<file path="src/rtl/mem_port_arbiter.sv">
// Memory port arbiter: shares one single-ported memory between an instruction
// fetch port and a data load/store port. One access in flight at a time,
// sequenced IDLE -> ACCESS -> RESP, so grant to response is always two cycles.
//
// Build option: define MEM_ARB_ROUND_ROBIN_EN to alternate grants on a tie.
// Without it, data wins ties but fetch is forced through after STARVE_MAX
// consecutive data grants made while fetch was waiting.
//
// Memory data is right-justified: byte/half accesses use the low lanes and
// the memory resolves the byte address itself.

module mem_port_arbiter #(
  parameter int unsigned STARVE_MAX = 3
) (
  input  logic        clk,
  input  logic        rst,

  // Instruction fetch port
  input  logic        if_req,
  input  logic [31:0] if_addr,
  output logic        if_gnt,
  output logic        if_rvalid,
  output logic [31:0] if_rdata,

  // Data port
  input  logic        d_req,
  input  logic        d_wr,
  input  logic [1:0]  d_size,
  input  logic        d_signed,
  input  logic [31:0] d_addr,
  input  logic [31:0] d_wdata,
  output logic        d_gnt,
  output logic        d_rvalid,
  output logic [31:0] d_rdata,
  output logic        d_err,

  // Memory port
  output logic [31:0] mem_addr,
  output logic [31:0] mem_data_in,
  output logic [3:0]  mem_byte_enable,
  output logic        mem_wr,
  input  logic [31:0] mem_data_out
);

  localparam logic [1:0] SizeByte = 2'b00;
  localparam logic [1:0] SizeHalf = 2'b01;
  localparam logic [1:0] SizeWord = 2'b10;

  typedef enum logic [1:0] {StIdle, StAccess, StResp} state_e;

  state_e      state_q;

  // Registered request of the access in flight
  logic        owner_data_q;  // 1 = data port owns the access
  logic        wr_q;
  logic [1:0]  size_q;
  logic        signed_q;
  logic        err_q;
  logic [31:0] addr_q;
  logic [31:0] wdata_q;

  // Response registers, non-zero only during RESP
  logic        if_rvalid_q;
  logic [31:0] if_rdata_q;
  logic        d_rvalid_q;
  logic [31:0] d_rdata_q;
  logic        d_err_q;

`ifdef MEM_ARB_ROUND_ROBIN_EN
  logic        last_data_q;   // 1 = data port won the most recent grant
`else
  localparam logic [3:0] StarveMax = 4'(STARVE_MAX);
  logic [3:0]  starve_q;      // data grants issued while fetch was waiting
`endif

  logic        pick_data;
  logic        grant_ok;
  logic        d_err_in;
  logic        in_access;
  logic        access_ok;
  logic [31:0] load_ext;

  // Arbitration between the two requesters, only meaningful in IDLE
  always_comb begin
    pick_data = 1'b0;
`ifdef MEM_ARB_ROUND_ROBIN_EN
    // On a tie, favour whichever port did not win last time
    pick_data = d_req & (~if_req | ~last_data_q);
`else
    // Data wins ties until fetch has been passed over StarveMax times
    pick_data = d_req & (~if_req | (starve_q < StarveMax));
`endif
  end

  // Grants are combinational pulses in IDLE; rst gates them so reset forces
  // every output low immediately
  assign grant_ok = rst & (state_q == StIdle);
  assign d_gnt    = grant_ok & pick_data;
  assign if_gnt   = grant_ok & if_req & ~pick_data;

  // Misaligned half/word or the reserved size code
  assign d_err_in = (d_size == 2'b11) ||
                    ((d_size == SizeHalf) && d_addr[0]) ||
                    ((d_size == SizeWord) && (d_addr[1:0] != 2'b00));

  assign in_access = (state_q == StAccess);
  assign access_ok = in_access & ~err_q;

  // Memory drive: only during ACCESS, and an erroring access touches no lanes
  always_comb begin
    mem_addr        = '0;
    mem_data_in     = '0;
    mem_byte_enable = 4'b0000;
    mem_wr          = 1'b0;
    if (in_access) begin
      mem_addr = addr_q;
    end
    if (access_ok) begin
      case (size_q)
        SizeByte: mem_byte_enable = 4'b0001;
        SizeHalf: mem_byte_enable = 4'b0011;
        SizeWord: mem_byte_enable = 4'b1111;
        default:  mem_byte_enable = 4'b0000;
      endcase
      mem_wr = wr_q;
      if (wr_q) begin
        case (size_q)
          SizeByte: mem_data_in = {24'h000000, wdata_q[7:0]};
          SizeHalf: mem_data_in = {16'h0000, wdata_q[15:0]};
          default:  mem_data_in = wdata_q;
        endcase
      end
    end
  end

  // Zero/sign extension of load data from the low lanes
  always_comb begin
    load_ext = '0;
    case (size_q)
      SizeByte: load_ext = {{24{signed_q & mem_data_out[7]}}, mem_data_out[7:0]};
      SizeHalf: load_ext = {{16{signed_q & mem_data_out[15]}}, mem_data_out[15:0]};
      SizeWord: load_ext = mem_data_out;
      default:  load_ext = '0;
    endcase
  end

  // Sequencer: capture on grant, sample memory at end of ACCESS, respond in RESP
  always_ff @(posedge clk or negedge rst) begin
    if (!rst) begin
      state_q      <= StIdle;
      owner_data_q <= 1'b0;
      wr_q         <= 1'b0;
      size_q       <= 2'b00;
      signed_q     <= 1'b0;
      err_q        <= 1'b0;
      addr_q       <= '0;
      wdata_q      <= '0;
      if_rvalid_q  <= 1'b0;
      if_rdata_q   <= '0;
      d_rvalid_q   <= 1'b0;
      d_rdata_q    <= '0;
      d_err_q      <= 1'b0;
`ifdef MEM_ARB_ROUND_ROBIN_EN
      last_data_q  <= 1'b0;
`else
      starve_q     <= '0;
`endif
    end else begin
      case (state_q)
        StIdle: begin
          if (d_gnt) begin
            state_q      <= StAccess;
            owner_data_q <= 1'b1;
            wr_q         <= d_wr;
            size_q       <= d_size;
            signed_q     <= d_signed;
            err_q        <= d_err_in;
            addr_q       <= d_addr;
            wdata_q      <= d_wdata;
`ifdef MEM_ARB_ROUND_ROBIN_EN
            last_data_q  <= 1'b1;
`else
            if (if_req && (starve_q != StarveMax)) begin
              starve_q <= starve_q + 4'd1;
            end
`endif
          end else if (if_gnt) begin
            // Fetches are always aligned word loads and never error
            state_q      <= StAccess;
            owner_data_q <= 1'b0;
            wr_q         <= 1'b0;
            size_q       <= SizeWord;
            signed_q     <= 1'b0;
            err_q        <= 1'b0;
            addr_q       <= if_addr;
            wdata_q      <= '0;
`ifdef MEM_ARB_ROUND_ROBIN_EN
            last_data_q  <= 1'b0;
`else
            starve_q     <= '0;
`endif
          end
        end
        StAccess: begin
          state_q <= StResp;
          if (owner_data_q) begin
            d_rvalid_q <= 1'b1;
            d_err_q    <= err_q;
            d_rdata_q  <= (err_q || wr_q) ? 32'h0 : load_ext;
          end else begin
            if_rvalid_q <= 1'b1;
            if_rdata_q  <= mem_data_out;
          end
        end
        StResp: begin
          state_q     <= StIdle;
          if_rvalid_q <= 1'b0;
          if_rdata_q  <= '0;
          d_rvalid_q  <= 1'b0;
          d_rdata_q   <= '0;
          d_err_q     <= 1'b0;
        end
        default: state_q <= StIdle;
      endcase
    end
  end

  assign if_rvalid = if_rvalid_q;
  assign if_rdata  = if_rdata_q;
  assign d_rvalid  = d_rvalid_q;
  assign d_rdata   = d_rdata_q;
  assign d_err     = d_err_q;

endmodule

</file>
<file path="config.mk">
export PLATFORM = ihp-sg13g2
export DESIGN_NAME = mem_port_arbiter
export DESIGN_NICKNAME = d
export VERILOG_FILES = /design/src/rtl/mem_port_arbiter.sv
export SDC_FILE = /design/constraint.sdc
export NUM_CORES = 1
export LEC_CHECK = 0
export ABC_AREA = 0
export BUFFER_PORTS_ARGS = -buffer_cell sg13g2_buf_2
export CORE_ASPECT_RATIO = 2
export CORE_MARGIN = 18
export CORE_UTILIZATION = 51
export CTS_CLUSTER_DIAMETER = 100
export DETAILED_ROUTE_END_ITERATION = 7
export GPL_TIMING_DRIVEN = 0
export PLACE_DENSITY = 0.81
export SYNTH_ARGS = -nofsm -noshare
export SYNTH_HDL_FRONTEND = slang
export SYNTH_SLANG_ARGS = --single-unit
</file>
<file path="constraint.sdc">
create_clock -name clk -period 1.4 [get_ports clk]
set_input_delay 0.14 -clock clk [delete_from_list [all_inputs] [get_ports clk]]
set_output_delay 0.14 -clock clk [all_outputs]
set_load 0.005 [all_outputs]
</file>
==> run_summary.xml, run 1 <==
<?xml version="1.0" encoding="UTF-8"?>
<metrics>
  <group name="outcome">
    <metric name="result_of_the_run" unit="">complete, but fails checks</metric>
    <metric name="violations_in_the_final_reports" unit="">max-fanout violations, negative setup slack</metric>
  </group>
  <group name="detailed_routing">
    <metric name="routed_wire_length_per_instance" unit="um">33.96</metric>
    <metric name="route.final.wire_length" unit="um">43160</metric>
    <metric name="amount_of_wire_on_metal4_after_detailed_routing" unit="um">4593</metric>
    <metric name="detail_route.first_pass.iterations" unit="">5</metric>
    <metric name="detail-route-antenna-nets" unit="">0</metric>
    <metric name="metal3_length" unit="um">16970</metric>
    <metric name="via_count" unit="">7913</metric>
    <metric name="post-route-drc-count" unit="">0</metric>
    <metric name="post_drt_via_cell_ratio" unit="">6.226</metric>
    <metric name="route.layer.metal2.wl" unit="um">21590</metric>
    <metric name="drt_iter0_drc" unit="">788</metric>
  </group>
  <group name="power_and_ir_drop">
    <metric name="power.leakage" unit="nW">474.5</metric>
    <metric name="power_per_cell_area" unit="nW/um^2">744.8</metric>
    <metric name="worst_ir_drop_vdd" unit="uV">8616</metric>
  </group>
  <group name="floorplanning">
    <metric name="chipWidth" unit="um">145.2</metric>
    <metric name="tap_cells" unit="">0</metric>
    <metric name="std_cell_rows" unit="">57</metric>
    <metric name="initial_core_util" unit="%">52.03</metric>
    <metric name="coreArea" unit="um^2">23370</metric>
    <metric name="design.portCount" unit="">274</metric>
    <metric name="floorplan.die_area" unit="um^2">36940</metric>
    <metric name="die_height" unit="um">254.4</metric>
  </group>
  <group name="sta">
    <metric name="skew" unit="ns">0.01105</metric>
    <metric name="final_max_slew_viol_count" unit="">0</metric>
    <metric name="post-route-worst-setup-slack" unit="ns">-0.1143</metric>
    <metric name="period_share" unit="%">108.2</metric>
    <metric name="grt_setup_unrepaired" unit="">yes</metric>
    <metric name="timing_hold_violations_final" unit="">0</metric>
    <metric name="fanout_violations" unit="">1</metric>
    <metric name="layout_min_cycle_time" unit="ns">1.514</metric>
    <metric name="finalSetupViolCount" unit="">29</metric>
    <metric name="worst-slew-pin-transition" unit="ns">0.2871</metric>
    <metric name="max_slew_headroom_at_the_worst_pin" unit="%">88.55</metric>
    <metric name="maxClockFrequency" unit="MHz">660.4</metric>
  </group>
  <group name="yosys">
    <metric name="post_synth_main_area_contributors" unit="">sg13g2_dfrbpq_1, sg13g2_and2_1, sg13g2_a21o_1</metric>
    <metric name="netlist_area" unit="um^2">12160</metric>
    <metric name="synthFlopType" unit="">sg13g2_dfrbpq_1</metric>
    <metric name="yosysUniqueCellTypes" unit="">28</metric>
    <metric name="yosys.area.top_type" unit="">sg13g2_dfrbpq_1</metric>
    <metric name="syn_avg_cell_area" unit="um^2">17.23</metric>
    <metric name="yosys_register_bits" unit="">143</metric>
    <metric name="synthesis.yosys.warnings" unit="">1</metric>
    <metric name="synthesis.instances" unit="">706</metric>
    <metric name="synthesis.nets" unit="">842</metric>
    <metric name="yosysMostFrequentCell" unit="">sg13g2_dfrbpq_1</metric>
    <metric name="post-synth-top-area-fraction" unit="%">57.60</metric>
    <metric name="synth.yosys.seq_area_share" unit="%">57.60</metric>
    <metric name="netlist_top_cells_count" unit="">sg13g2_dfrbpq_1, sg13g2_and2_1, sg13g2_inv_1</metric>
  </group>
  <group name="clocking">
    <metric name="cts_buffers" unit="">49</metric>
    <metric name="root_buffer" unit="">sg13g2_buf_8</metric>
    <metric name="path_clk_slew" unit="ns">0.03</metric>
    <metric name="ctsLongestPathBuffers" unit="">3</metric>
    <metric name="clock_latency_on_the_worst_skew_pair" unit="ns">0.37</metric>
    <metric name="cts_num_sinks" unit="">143</metric>
    <metric name="h-tree-depth" unit="">5</metric>
    <metric name="cts_tree" unit="">built</metric>
  </group>
  <group name="place">
    <metric name="place_hpwl" unit="um">26140</metric>
    <metric name="globalplace.congestion" unit="">0.6132</metric>
    <metric name="postPlaceCellArea" unit="um^2">15100</metric>
    <metric name="numPortBuffers" unit="">273</metric>
    <metric name="dp_cells" unit="">1042</metric>
  </group>
  <group name="final_layout">
    <metric name="multi_input_area" unit="um^2">3966</metric>
    <metric name="area_overhead_vs_synth" unit="%">62.41</metric>
    <metric name="final_nets" unit="">1394</metric>
    <metric name="insertedDiodeCount" unit="">0</metric>
    <metric name="fin_area" unit="um^2">19750</metric>
    <metric name="layout.area.seq" unit="um^2">7011</metric>
    <metric name="final_layout_size_suffix_gt1_share" unit="%">33.60</metric>
    <metric name="layoutNonFillerInstCount" unit="">1271</metric>
    <metric name="n_fill_cell" unit="">687</metric>
  </group>
  <group name="setup_path">
    <metric name="start_kind" unit="">flop</metric>
    <metric name="worst-endpoint-arrival" unit="ns">1.37</metric>
    <metric name="worstSetupPathType" unit="">reg2out</metric>
    <metric name="crit_path_end_kind" unit="">output pin</metric>
    <metric name="ff2ff_setup_slack" unit="ns">0.02</metric>
    <metric name="crit_path_start" unit="">state_q[1]$_DFFE_PN0P_</metric>
    <metric name="r2r_startpoint" unit="">state_q[1]$_DFFE_PN0P_</metric>
    <metric name="critical_path.max_stage_delay" unit="ns">0.19</metric>
    <metric name="worstRegToRegCells" unit="">10</metric>
    <metric name="setup.worst_path.end" unit="">mem_data_in[4]</metric>
    <metric name="timing.critical_path.cells" unit="">nand2b_2, nor3_2, buf_4, buf_8, buf_1, buf_16, and2_1, buf_2</metric>
    <metric name="worst_r2r_dst" unit="">if_rdata[31]$_DFFE_PN0P_</metric>
    <metric name="cp_data_required_time" unit="ns">1.26</metric>
    <metric name="critical_path_peak_fanout" unit="">7</metric>
    <metric name="cp_slowest_cell" unit="">sg13g2_dfrbpq_2</metric>
  </group>
  <group name="global_route">
    <metric name="globalRouteTotalUtil" unit="%">15.26</metric>
    <metric name="grt_pass1_wl" unit="um">61500</metric>
    <metric name="grt_max_degree" unit="">17</metric>
    <metric name="grt_overflow_total" unit="">0</metric>
    <metric name="via_count_of_the_first_global_routing_pass" unit="">7535</metric>
    <metric name="initial_antenna_violation_count" unit="">0</metric>
  </group>
  <group name="run">
    <metric name="maxCapViolations" unit="">0</metric>
  </group>
  <group name="worst_hold_path">
    <metric name="worst_hold_path_type" unit="">in2reg</metric>
  </group>
</metrics>
## sequential cells by signal (all words and copies together), names as in the netlist, 2 cells and up
name      flops
d_rdata      32
addr_q       32
state_q       2
size_q        2
wdata_q      32
starve_q      4
if_rdata     32
## critical path: cells and delay by family, from the launching register on
kind / cells / cell delay (ns)
buffers and inverters: 5 / 0.51
flip-flops: 1 / 0.19
AND/OR/NAND/NOR: 3 / 0.31
## cell families (layout without fill, tap and decap cells)
group,count (synthesis),in the layout,share of synthesized area (%)
AND/OR/NAND/NOR,232,232,16.19
AO/OA/AOI/OAI,172,172,16.11
buffers and inverters,158,723,9.981
flip-flops,143,143,57.60
XOR/XNOR,1,1,0.1194
## worst min path at each step
stage                       startpoint                      end  slack [ns]  depth (start not counted)
2_1_floorplan                      rst    addr_q[0]$_DFFE_PN0P_        0.24                          0
3_3_place_gp   starve_q[3]$_DFFE_PN0P_  starve_q[3]$_DFFE_PN0P_        0.26                          1
3_5_place_dp   starve_q[2]$_DFFE_PN0P_  starve_q[2]$_DFFE_PN0P_        0.26                          1
4_1_cts               mem_data_out[13]  d_rdata[13]$_DFFE_PN0P_       0.004                          3
5_1_grt                mem_data_out[8]  if_rdata[8]$_DFFE_PN0P_      0.0007                          3
6_report              mem_data_out[13]  d_rdata[13]$_DFFE_PN0P_        0.02                          3
## cell type report
class	count	share of cell area (%)
plain buffers	44	3.344
flip-flops and latches	143	35.50
inverters	109	3.279
clock inverters	15	0.4134
repair buffers	506	29.77
clock buffers	49	7.615
multi-input cells	405	20.08
## power breakdown
part | switching, mW | internal, mW
clock network | 1.58 | 3.42
registers | 0.362 | 6.78
logic | 1.21 | 1.35
total | 3.15 | 11.6
## cell usage in the layout (no fill, tap or decap), drive strengths merged
cell type / n
and3: 1
or2: 2
a22oi: 10
nand3b: 1
a21o: 57
dfrbpq: 143
a21oi: 19
buf: 474
nor2: 40
nand3: 2
or4: 1
nand2: 61
o21ai: 54
nand2b: 1
xor2: 1
nor3: 1
inv: 124
a221oi: 32
dlygate4sd3: 125
and2: 113
nand4: 2
nor2b: 7
## what timing repair did
| action | 4_1_cts | 5_1_grt |
|---|---|---|
| hold buffers | 121 | 4 |
| resized for setup | 84 | 50 |
| pin swaps | 21 | 11 |
| setup buffers | 37 | 20 |
| endpoints found under the hold margin | 96 | 4 |
| setup endpoints to repair | 157 | 172 |
## metrics by stage
| stage | power (mW) | utilization (%) | hold WS [ns] | setup slack (ns) | setup TNS (ns) |
|---|---|---|---|---|---|
| 2_1_floorplan | 7.982 | - | 0.2370 | 0.3841 | 0 |
| 3_3_place_gp | 8.927 | 62.63 | 0.2618 | -1.339 | -195.70 |
| 3_5_place_dp | 9.077 | 64.59 | 0.2641 | -0.6486 | -37.41 |
| 4_1_cts | 14.37 | 82.91 | 0.004106 | -0.1886 | -5.516 |
| 5_1_grt | 15.13 | 84.51 | 0.0007160 | -0.2063 | -6.042 |
| 6_report | 14.71 | 84.51 | 0.01721 | -0.1143 | -2.239 |
## metal layers
| layer | vias up | GRT usage [%] | share of wire [%] |
|---|---|---|---|
| Metal5 | - | 0 | 0 |
| Metal4 | 0 | 1.726 | 11 |
| Metal3 | 595 | 20.30 | 39 |
| Metal2 | 3807 | 41.97 | 50 |
| Metal1 | 3511 | - | - |
Note: power is estimated with default switching activity, not from simulation.
==> run 2: changes to the inputs <==
==> config.mk (replaced) <==
export PLATFORM = ihp-sg13g2
export DESIGN_NAME = mem_port_arbiter
export DESIGN_NICKNAME = d
export VERILOG_FILES = /design/src/rtl/mem_port_arbiter.sv
export SDC_FILE = /design/constraint.sdc
export NUM_CORES = 1
export LEC_CHECK = 0
export ABC_AREA = 0
export CORE_ASPECT_RATIO = 2
export CORE_UTILIZATION = 62
export CTS_CLUSTER_DIAMETER = 100
export DETAILED_ROUTE_END_ITERATION = 7
export DONT_BUFFER_PORTS = 1
export GPL_TIMING_DRIVEN = 0
export PLACE_DENSITY = 0.93
export SYNTH_ARGS = -nofsm -noshare
export SYNTH_HDL_FRONTEND = slang
export SYNTH_SLANG_ARGS = --single-unit
==> run 2 against run 1 <==
The run still ends with max-fanout violations, negative setup slack unresolved. Flip-flop and latch count unchanged. Clock-buffer cell count did not move. Clock skew decreased by 0.0045 ns. Cell count decreased by 24%. Wire length grew 2.2%. Combinational power fell by 21%. Sequential power rose by 3%. Register-to-register slack lost 0.07 ns. First-iteration DRC count is 22% higher. Non-clock buffer count down 299. Core utilization rose by 4.5 points. Critical endpoint is now mem_data_in[10]. Largest power group unchanged. Highest routed layer is now Metal5.
==> run_summary.xml, run 2 (synthesis results as in run 1) <==
<?xml version="1.0" encoding="UTF-8"?>
<metrics>
  <group name="detailed_routing">
    <metric name="routed_wire_length_per_instance" unit="um">45.38</metric>
    <metric name="via_count" unit="">7206</metric>
    <metric name="detail_route.first_pass.iterations" unit="">5</metric>
    <metric name="detail-route-antenna-nets" unit="">0</metric>
    <metric name="route.final.wire_length" unit="um">44110</metric>
    <metric name="route.layer.metal2.wl" unit="um">19900</metric>
    <metric name="post_drt_via_cell_ratio" unit="">7.414</metric>
    <metric name="drt_iter0_drc" unit="">963</metric>
    <metric name="metal3_length" unit="um">17460</metric>
    <metric name="post-route-drc-count" unit="">0</metric>
    <metric name="amount_of_wire_on_metal4_after_detailed_routing" unit="um">6654</metric>
  </group>
  <group name="final_layout">
    <metric name="final_layout_size_suffix_gt1_share" unit="%">16.98</metric>
    <metric name="n_fill_cell" unit="">416</metric>
    <metric name="insertedDiodeCount" unit="">0</metric>
    <metric name="most-common-layout-cells" unit="">sg13g2_dfrbpq_1, sg13g2_dlygate4sd3_1, sg13g2_inv_1</metric>
    <metric name="layout.cells.most_common" unit="">sg13g2_dfrbpq_1</metric>
    <metric name="fin_area" unit="um^2">17220</metric>
    <metric name="multi_input_area" unit="um^2">3997</metric>
    <metric name="layout.area.seq" unit="um^2">7013</metric>
    <metric name="area_overhead_vs_synth" unit="%">41.56</metric>
    <metric name="final_nets" unit="">1095</metric>
  </group>
  <group name="sta">
    <metric name="post-route-worst-setup-slack" unit="ns">-0.1297</metric>
    <metric name="maxClockFrequency" unit="MHz">653.7</metric>
    <metric name="fin_tns_setup" unit="ns">-2.823</metric>
    <metric name="final_max_slew_viol_count" unit="">0</metric>
    <metric name="fanout_violations" unit="">4</metric>
    <metric name="worst-slew-pin-transition" unit="ns">0.2616</metric>
    <metric name="finalSetupViolCount" unit="">41</metric>
    <metric name="grt_setup_unrepaired" unit="">yes</metric>
    <metric name="period_share" unit="%">109.3</metric>
    <metric name="max_slew_headroom_at_the_worst_pin" unit="%">89.57</metric>
    <metric name="timing_hold_violations_final" unit="">0</metric>
    <metric name="layout_min_cycle_time" unit="ns">1.530</metric>
    <metric name="skew" unit="ns">0.006531</metric>
  </group>
  <group name="floorplanning">
    <metric name="chipWidth" unit="um">134.0</metric>
    <metric name="coreArea" unit="um^2">19340</metric>
    <metric name="design.portCount" unit="">274</metric>
    <metric name="std_cell_rows" unit="">52</metric>
    <metric name="floorplan.die_area" unit="um^2">31240</metric>
    <metric name="initial_core_util" unit="%">62.88</metric>
    <metric name="die_height" unit="um">233.1</metric>
    <metric name="tap_cells" unit="">0</metric>
  </group>
  <group name="setup_path">
    <metric name="cp_slowest_cell" unit="">sg13g2_dfrbpq_2</metric>
    <metric name="crit_path_start" unit="">state_q[0]$_DFFE_PN0P_</metric>
    <metric name="cp_data_required_time" unit="ns">1.26</metric>
    <metric name="timing.critical_path.cells" unit="">buf_8, nand2b_2, nor3_2, buf_8, buf_16, nor2b_2, buf_8, and2_2</metric>
    <metric name="start_kind" unit="">flop</metric>
    <metric name="worst-endpoint-arrival" unit="ns">1.39</metric>
    <metric name="critical_path_buf_inv_count" unit="">4</metric>
    <metric name="critical_path.max_stage_delay" unit="ns">0.19</metric>
    <metric name="r2r_startpoint" unit="">state_q[0]$_DFFE_PN0P_</metric>
    <metric name="worst_path_dominant_cell_family" unit="">simple AND/OR/NAND/NOR gates</metric>
    <metric name="critical_path_peak_fanout" unit="">8</metric>
    <metric name="cpMostUsedCell" unit="">sg13g2_buf_8</metric>
    <metric name="worstSetupPathType" unit="">reg2out</metric>
    <metric name="crit_path_end_kind" unit="">output pin</metric>
  </group>
  <group name="outcome">
    <metric name="result_of_the_run" unit="">complete, but fails checks</metric>
    <metric name="violations_in_the_final_reports" unit="">max-fanout violations, negative setup slack</metric>
  </group>
  <group name="clocking">
    <metric name="clock_latency_on_the_worst_skew_pair" unit="ns">0.37</metric>
    <metric name="root_buffer" unit="">sg13g2_buf_8</metric>
    <metric name="path_clk_slew" unit="ns">0.03</metric>
    <metric name="cts_tree" unit="">built</metric>
    <metric name="ctsLongestPathBuffers" unit="">3</metric>
    <metric name="h-tree-depth" unit="">5</metric>
    <metric name="cts_buffers" unit="">49</metric>
    <metric name="cts_num_sinks" unit="">143</metric>
  </group>
  <group name="global_route">
    <metric name="grt_pass1_wl" unit="um">56980</metric>
    <metric name="globalRouteTotalUtil" unit="%">17.03</metric>
    <metric name="grt_max_degree" unit="">148</metric>
    <metric name="initial_antenna_violation_count" unit="">0</metric>
    <metric name="grt_overflow_total" unit="">0</metric>
    <metric name="via_count_of_the_first_global_routing_pass" unit="">6676</metric>
  </group>
  <group name="power_and_ir_drop">
    <metric name="finalPower" unit="mW">14.40</metric>
    <metric name="worst_ir_drop_vdd" unit="uV">9268</metric>
    <metric name="power.leakage" unit="nW">360.3</metric>
    <metric name="power_per_cell_area" unit="nW/um^2">836.2</metric>
  </group>
  <group name="place">
    <metric name="globalplace.congestion" unit="">0.6509</metric>
    <metric name="numPortBuffers" unit="">0</metric>
    <metric name="place_hpwl" unit="um">22780</metric>
    <metric name="postPlaceCellArea" unit="um^2">12440</metric>
  </group>
  <group name="run">
    <metric name="maxCapViolations" unit="">0</metric>
  </group>
  <group name="worst_hold_path">
    <metric name="worst_hold_path_type" unit="">in2async</metric>
  </group>
</metrics>
run 2: cell types whose count changed in the layout (fill, tap and decap cells not counted), sizes merged:
cell	delta
buf	-309
dlygate4sd3	+10
run 2: routing by layer:
| layer | vias to the layer above | share of wire (%) | GRT usage [%] |
|---|---|---|---|
| Metal1 | 2914 | - | - |
| Metal2 | 3514 | 45 | 43.64 |
| Metal3 | 755 | 40 | 23.00 |
| Metal4 | 23 | 15 | 3.760 |
| Metal5 | - | 0.22 | 0.2461 |
run 2: where the power goes:
group / total (mW) / switching, mW / internal [mW]
logic: 2.01 / 1.06 / 0.953
clock network: 5.05 / 1.63 / 3.42
registers: 7.33 / 0.546 / 6.79
run 2: timing repair:
| item | in CTS | in global routing |
|---|---|---|
| gates resized for setup | 67 | 68 |
| hold endpoints to repair | 205 | 45 |
| setup buffers | 16 | 16 |
| hold buffers | 133 | 5 |
| endpoints found under the setup margin | 161 | 164 |
| pin swaps | 10 | 10 |
run 2: final timing paths:
kind / end / slack [ns] / cells past startpoint
setup / recovery: mem_data_in[10] / -0.13 / 8
hold / removal: if_rdata[11]$_DFFE_PN0P_ / 0.02 / 1
max in group asynchronous: wdata_q[3]$_DFFE_PN0P_ / 0.30 / 3
setup reg to reg: wdata_q[21]$_DFFE_PN0P_ / -0.05 / 10
min in group clk: d_rdata[29]$_DFFE_PN0P_ / 0.03 / 3
hold reg to reg: starve_q[2]$_DFFE_PN0P_ / 0.28 / 1
run 2: per-stage QoR:
stage / std cells / util [%] / setup slack [ns] / hold slack [ns]
final: 972 / 89.02 / -0.1297 / 0.02324
after CTS: 955 / 86.07 / -0.1194 / -0.09456
after floorplan: 706 / - / 0.3841 / 0.2370
after global placement: 706 / 62.88 / 0.2425 / 0.2513
after global routing: 972 / 89.02 / -0.2178 / 0.02113
after detailed placement: 744 / 64.31 / -0.1880 / 0.2530
run 2: final cells by class:
cell class                 count  share of cell area (%)
timing repair buffer         206                   19.10
multi-input combinational    405                   23.22
buffer                        45                   4.026
clock inverter                15                  0.4742
inverter                     109                   3.720
clock buffer                  49                   8.736
sequential                   143                   40.73
